### src/rtl/pe_weight_loader.sv
// Weight-load initiator for a ROWS x COLS MAC PE array.
// Buffers one tile of weights, waits for array idle, then shifts it down the columns.
//
// Ports:
//   clk, rst_n      clock, async active-low reset
//   start           single-cycle tile load request (ignored while busy)
//   busy, done      busy from accepted start until done; done is a 1-cycle pulse
//   w_valid/w_ready/w_data   one row of packed weights per beat, row 0 first
//   array_idle      compute pipeline drained
//   load_weight_en  broadcast load enable to all PEs
//   col_sum_out     top in_sum of every column, zero outside LOAD
module pe_weight_loader #(
    parameter int ROWS  = 4,
    parameter int COLS  = 4,
    parameter int W_W   = 8,
    parameter int SUM_W = 32
) (
    input  logic                   clk,
    input  logic                   rst_n,
    input  logic                   start,
    output logic                   busy,
    output logic                   done,
    input  logic                   w_valid,
    output logic                   w_ready,
    input  logic [COLS*W_W-1:0]    w_data,
    input  logic                   array_idle,
    output logic                   load_weight_en,
    output logic [COLS*SUM_W-1:0]  col_sum_out
);

    localparam int CW = $clog2(ROWS + 1);

    typedef enum logic [1:0] {
        IDLE,
        FILL,
        WAIT_IDLE,
        LOAD
    } state_t;

    state_t                 state, state_d;
    logic [CW-1:0]          fill_cnt, fill_d;
    logic [CW-1:0]          load_cnt, load_d;
    logic [CW-1:0]          rd_row;
    logic                   busy_d, done_d, ready_d, en_d;
    logic [COLS*SUM_W-1:0]  col_d;
    logic [COLS*W_W-1:0]    rd_data;
    logic [COLS*SUM_W-1:0]  rd_ext;
    logic                   accept;

    logic [COLS*W_W-1:0]    buffer [ROWS];

    assign accept = w_valid && w_ready;

    // Rows are pushed bottom row first so that after ROWS shifts
    // each PE row holds its own weight.
    assign rd_row = CW'(ROWS - 1) - load_cnt;

    always_comb begin
        rd_data = '0;
        for (int r = 0; r < ROWS; r++) begin
            if (rd_row == CW'(r)) rd_data = buffer[r];
        end
    end

    // Weights are opaque bytes: zero-extend, never sign-extend.
    always_comb begin
        rd_ext = '0;
        for (int c = 0; c < COLS; c++) begin
            rd_ext[c*SUM_W +: SUM_W] = SUM_W'(rd_data[c*W_W +: W_W]);
        end
    end

    always_ff @(posedge clk) begin
        if (accept) begin
            for (int r = 0; r < ROWS; r++) begin
                if (fill_cnt == CW'(r)) buffer[r] <= w_data;
            end
        end
    end

    always_comb begin
        state_d = state;
        fill_d  = fill_cnt;
        load_d  = load_cnt;
        busy_d  = busy;
        done_d  = 1'b0;
        ready_d = 1'b0;
        en_d    = 1'b0;
        col_d   = '0;
        unique case (state)
            IDLE: begin
                busy_d = 1'b0;
                if (start) begin
                    state_d = FILL;
                    busy_d  = 1'b1;
                    ready_d = 1'b1;
                    fill_d  = '0;
                    load_d  = '0;
                end
            end
            FILL: begin
                ready_d = 1'b1;
                if (accept) begin
                    fill_d = fill_cnt + CW'(1);
                    if (fill_cnt == CW'(ROWS - 1)) begin
                        state_d = WAIT_IDLE;
                        ready_d = 1'b0;
                    end
                end
            end
            WAIT_IDLE: begin
                if (array_idle) begin
                    state_d = LOAD;
                    en_d    = 1'b1;
                    col_d   = rd_ext;
                    load_d  = CW'(1);
                end
            end
            LOAD: begin
                // load_cnt counts load cycles already on the outputs.
                if (load_cnt == CW'(ROWS)) begin
                    state_d = IDLE;
                    done_d  = 1'b1;
                    busy_d  = 1'b0;
                    load_d  = '0;
                end else begin
                    en_d   = 1'b1;
                    col_d  = rd_ext;
                    load_d = load_cnt + CW'(1);
                end
            end
            default: state_d = IDLE;
        endcase
    end

    always_ff @(posedge clk or negedge rst_n) begin
        if (!rst_n) begin
            state          <= IDLE;
            fill_cnt       <= '0;
            load_cnt       <= '0;
            busy           <= 1'b0;
            done           <= 1'b0;
            w_ready        <= 1'b0;
            load_weight_en <= 1'b0;
            col_sum_out    <= '0;
        end else begin
            state          <= state_d;
            fill_cnt       <= fill_d;
            load_cnt       <= load_d;
            busy           <= busy_d;
            done           <= done_d;
            w_ready        <= ready_d;
            load_weight_en <= en_d;
            col_sum_out    <= col_d;
        end
    end

endmodule

### config.mk
export PLATFORM = ihp-sg13g2
export DESIGN_NAME = pe_weight_loader
export DESIGN_NICKNAME = d
export VERILOG_FILES = /design/src/rtl/pe_weight_loader.sv
export SDC_FILE = /design/constraint.sdc
export NUM_CORES = 1
export LEC_CHECK = 0
export ABC_AREA = 1
export BUFFER_PORTS_ARGS = -buffer_cell sg13g2_buf_1
export CORE_UTILIZATION = 55
export DETAILED_ROUTE_END_ITERATION = 12
export GPL_TIMING_DRIVEN = 0
export PLACE_DENSITY = 0.82
export SYNTH_ARGS = -nofsm -noshare
export SYNTH_HDL_FRONTEND = slang
export SYNTH_SLANG_ARGS = --single-unit
export TNS_END_PERCENT = 50
### constraint.sdc
create_clock -name clk -period 2.45 [get_ports clk]
set_input_delay 0.1225 -clock clk [delete_from_list [all_inputs] [get_ports clk]]
set_output_delay 0.1225 -clock clk [all_outputs]
set_load 0.02 [all_outputs]
==> metrics.yaml, run 1 <==
initial_core_util_pct: 56.5
htree_levels: 5
grt_pass1_vias: 6530
cts-root-buf: "buf_8"
wirelength_mm: 30.2
finalSetupViolCount: 0
tns_ns: 0
yosysSeqAreaShare_pct: 60.9
irDropWorstVdd_v: 0.00590
path_cells: "buf_8 > nor2b_2 > nand2_1 > buf_4 > buf_1 > buf_4 > buf_1 > nand2_1 > o21ai_1"
finalPower_mw: 10.9
cpMaxStageDelayCell: "buf_1"
synth_ff_type: "dfrbpq_1"
place.gp.congestion: 0.572
status: "finished with violations"
via_per_inst: 5.34
n_fill_cell: 993
track_usage_pct: 10.8
cap_violations: 0
dp_hpwl_mm: 22.0
metal2_length_mm: 15.5
fmax_ghz: 0.728
ant_nets: 0
critPathMaxStageDelay_ns: 0.20
num_antenna_cells: 0
grt_pass1_wl_mm: 46.0
drt-initial-drc-count: 399
min_path_type: "primary input to flip-flop"
die_w_um: 194
die_area_um2: 37500
critPathLaunchType: "flip-flop"
drive_gt1_share_pct: 8.93
wl_metal4_mm: 1.61
violations: "max-fanout violations"
first_pass_iters: 4
port_buffers: 72
cts-buffers-inserted: 49
end_kind: "flip-flop"
cts.sinks: 172
dpl.cell_count: 1117
arrival_ns: 1.61
antenna_found_initial: 0
ios: 169
ys_ff_latch: 172
fin_crit_ns: 1.37
max_slew_margin_pct: 87.1
required_ns: 2.69
core.rowCount: 41
area_growth_pct: 33.2
multi_input_area_um2: 3630
fin_skew_ns: 0.0158
p_leak_nw: 527
fin_nets: 1237
grt_max_degree: 17
wl_per_cell_um: 25.0
register_area_um2: 8430
drv_fanout: 1
via_count: 6461
clkSlewWorstSetupHoldPaths_ns: 0.03
cts_max_path_buffers: 3
final_common_cell: "buf_1"
clk_latency_ns: 0.38
finalCritPeriodShare_pct: 56.1
syn_avg_cell_area_um2: 17.9
rsz0062_at_grt: "no"
syn_area_um2: 13800
final_max_slew_viol_count: 0
gr-total-overflow: 0
nWellTaps: 0
powerDensity_nw_per_um2: 590
synth_warnings: 1
die_h_um: 194
fin_util_pct: 75.3
worst_slew_pin_slew_ns: 0.323
hold_viol_final: 0
wl_metal3_mm: 13.1
drcViolationCount: 0
crit_path_max_fanout: 8
yosysUniqueCellTypes: 28
design_area_um2: 18400
core_area_um2: 24500
place_area_um2: 16300
netlist_instances: 773
critical_path_class: "flip-flop to flip-flop"
final_cell_mix: "buf_1 (222), dfrbpq_1 (172), nand2_1 (151)"
layout.cells.non_filler: 1210
cts_tree: "done"
==> final cells by class <==
cell class	count	share of cell area, %
sequential	172	45.7
timing repair buffer	154	7.64
clock buffer	49	8.16
multi-input combinational	413	19.7
buffer	145	8.29
tie	224	8.82
inverter	41	1.26
clock inverter	12	0.355
==> Yosys cell counts (4+ instances only) <==
master	count	area share [%]
buf_8	16	2.7
nand3_1	4	0.26
a22oi_1	64	5.0
buf_2	5	0.33
o21ai_1	135	8.9
nand2_1	151	7.9
dfrbpq_1	172	61
buf_4	23	2.4
inv_1	38	1.5
a21oi_1	32	2.1
nor2_1	6	0.31
buf_1	100	5.2
nand2b_1	4	0.26
==> worst paths after layout <==
check	from	to	slack [ns]	cells past startpoint
max	fill_cnt[0]	buffer[3][5]	1.08	9
min	w_data[31]	buffer[1][31]	0.02	3
max reg2reg	fill_cnt[0]	buffer[3][5]	1.08	9
min reg2reg	busy	busy	0.29	2
max in group asynchronous	rst_n	busy	1.63	4
min in group asynchronous	rst_n	col_sum_out[71]	0.20	2
==> layer usage <==
layer	vias up	global-route usage [%]	part of all wire, %
Metal5	-	0	0
Metal4	0	0.368	5.3
Metal3	237	16.6	43
Metal2	2943	27.3	51
Metal1	3281	-	-
==> repair_timing <==
action,in CTS,in global routing
endpoints found under the hold margin,103,2
gates resized for setup,0,0
setup buffers,0,0
hold buffers,30,2
==> per-stage QoR <==
| stage | hold WS (ns) | worst slack [ns] |
|---|---|---|
| 2_1_floorplan | 0.220 | 1.56 |
| 3_3_place_gp | 0.278 | 0.942 |
| 3_5_place_dp | 0.281 | 1.10 |
| 4_1_cts | 0.00188 | 1.04 |
| 5_1_grt | 0.0236 | 0.941 |
| 6_report | 0.0170 | 1.08 |
==> registers in the layout, summed over array words and instances, names as in the netlist <==
| register | flops |
|---|---|
| state | 2 |
| busy | 1 |
| buffer | 128 |
| load_cnt | 3 |
| col_sum_out | 32 |
| load_weight_en | 1 |
| fill_cnt | 3 |
| done | 1 |
| w_ready | 1 |
==> power by group <==
group	switching [mW]	internal, mW
registers	0.366	5.41
logic	1.34	0.885
clock network	0.918	1.95
==> cells by family after synthesis <==
logic type	count (synthesis)	share of synthesized area, %
AO/OA/AOI/OAI	232	16.1
AND/OR/NAND/NOR	179	9.97
flip-flops	172	60.9
other	2	0.105
XOR/XNOR	2	0.210
buffers and inverters	186	12.7
==> critical path, delay by kind of cell (launching register included) <==
family / cells / cell delay, ns
buffers and inverters: 5 / 0.74
DFF: 1 / 0.18
AOI/OAI and AO/OA: 1 / 0.06
and+or+nand+nor: 3 / 0.26
(Power assumes the default switching activity.)
==> run 2, diff against run 1 <==
Clock period 2.45 ns to 1.35 ns, I/O delays scaled along.
==> metrics.yaml, run 2 (synthesis results as in run 1) <==
regMostFlops: "buffer"
crit_path_start: "fill_cnt[0]"
cts_tree: "done"
required_ns: 1.58
hold-path-endpoint: "fill_cnt[0]"
p_leak_nw: 522
cts-buffers-inserted: 49
setup_ws_ns: 0.0715
fin_nets: 1245
dp_hpwl_mm: 22.0
status: "finished with violations"
via_per_inst: 5.36
final_max_slew_viol_count: 0
clk_latency_ns: 0.37
hold_viol_final: 0
fin_skew_ns: 0.00717
drv_fanout: 1
core.rowCount: 41
ios: 169
min_path_type: "primary input to flip-flop"
fmax_ghz: 0.782
register_area_um2: 8430
first_pass_iters: 5
gr-total-overflow: 0
die_w_um: 194
htree_levels: 5
irDropWorstVdd_v: 0.0145
cts-root-buf: "buf_8"
cts_max_path_buffers: 3
num_antenna_cells: 0
multi_input_area_um2: 3630
drive_gt1_share_pct: 9.93
crit_buf_inv: 5
drt-initial-drc-count: 398
fin_crit_ns: 1.28
cts.sinks: 172
port_buffers: 72
critical_path_class: "flip-flop to flip-flop"
core_area_um2: 24500
max_slew_margin_pct: 89.1
path_cells: "buf_8 > nor2b_2 > nand2_1 > buf_4 > buf_2 > buf_4 > buf_1 > nand2_1 > o21ai_1"
area_growth_pct: 34.3
nWellTaps: 0
violations: "max-fanout violations"
final_common_cell: "buf_1"
finalSetupViolCount: 0
ant_nets: 0
powerDensity_nw_per_um2: 1070
end_kind: "flip-flop"
cpMaxStageDelayCell: "dfrbpq_1"
die_h_um: 194
worstRegToRegCells: 9
cap_violations: 0
finalPower_mw: 19.9
crit_path_max_fanout: 8
r2r-end: "buffer[3][16]"
critPathLaunchType: "flip-flop"
grt_pass1_vias: 6542
n_fill_cell: 972
clkSlewWorstSetupHoldPaths_ns: 0.03
whs_path_depth: 5
r2r_setup_slack_ns: 0.07
wl_per_cell_um: 25.0
place.gp.congestion: 0.572
layout.cells.non_filler: 1218
top_regs: "buffer (128), col_sum_out (32)"
drcViolationCount: 0
critPathMaxStageDelay_ns: 0.18
initial_core_util_pct: 56.5
hold_path_startpoint: "w_valid"
antenna_found_initial: 0
rsz0062_at_grt: "no"
crit_family: "buffers and inverters"
grt_pass1_wl_mm: 46.1
dpl_worst_slack_ns: 0.00498
track_usage_pct: 10.8
finalCritPeriodShare_pct: 94.7
worst_slew_pin_slew_ns: 0.273
die_area_um2: 37500
grt_max_degree: 17
final_cell_mix: "buf_1 (215), dfrbpq_1 (172), nand2_1 (151)"
arrival_ns: 1.51
wirelength_mm: 30.4
crit-reg2reg-launch: "fill_cnt[0]"
largest_reg_flops: 128
via_count: 6523
dpl.cell_count: 1117
run 2: cell types whose count changed in the layout (fill, tap and decap cells not counted):
cell           previous run  this run
dlygate4sd3_1            32        34
buf_1                   222       215
buf_8                    49        53
buf_2                     5        14
run 2: final cells by class:
cell class / instances / share of cell area, %
tie cells: 224 / 8.75
clock inverters: 12 / 0.352
plain buffers: 145 / 8.22
multi-input cells: 413 / 19.6
repair buffers: 162 / 8.43
clock buffers: 49 / 8.09
inverters: 41 / 1.25
flip-flops and latches: 172 / 45.3
run 2: what timing repair did:
action,4_1_cts,5_1_grt
hold buffers,34,0
setup buffers,0,6
endpoints found under the setup margin,10,89
pin swaps,0,4
endpoints found under the hold margin,131,0
gates cloned,0,0
gates resized for setup,2,7
run 2: per-layer routing:
| layer | part of all wire, % | wire length (um) | GRT usage [%] |
|---|---|---|---|
| Metal5 | 0.039 | 12 | 0 |
| Metal4 | 5.6 | 1690 | 0.462 |
| Metal3 | 43 | 13200 | 16.6 |
| Metal2 | 51 | 15600 | 27.3 |
run 2: worst max-delay path by stage:
stage | slack (ns) | to | cells after the start
floorplan | 0.46 | col_sum_out[69] | 6
detailed placement | 0.005 | buffer[3][4] | 9
global placement | -0.10 | col_sum_out[4] | 1
global route | 0.009 | buffer[3][16] | 8
CTS | 0.02 | col_sum_out[2] | 7
finish | 0.07 | buffer[3][16] | 9
run 2: metrics by stage:
stage	area (um^2)	setup TNS [ns]	util [%]	hold WS, ns
6_report	18600	0	75.9	0.0561
3_5_place_dp	16300	0	66.7	0.281
2_1_floorplan	15400	0	-	0.165
4_1_cts	18500	0	75.4	0.0413
5_1_grt	18600	0	75.9	0.0573
3_3_place_gp	16000	-3.59	65.2	0.276
run 2: worst reg2reg max path, stage delays in order, from the launching register on:
cell and delay, ns:
dfrbpq_1 0.18, buf_8 0.08, nor2b_2 0.08, nand2_1 0.06, buf_4 0.11, buf_2 0.14
buf_4 0.13, buf_1 0.18, nand2_1 0.10, o21ai_1 0.07
run 2: power breakdown:
group | internal [mW] | total [mW] | switching [mW]
combinational | 1.70 | 4.17 | 2.47
sequential | 9.82 | 10.5 | 0.662
clock | 3.54 | 5.20 | 1.66
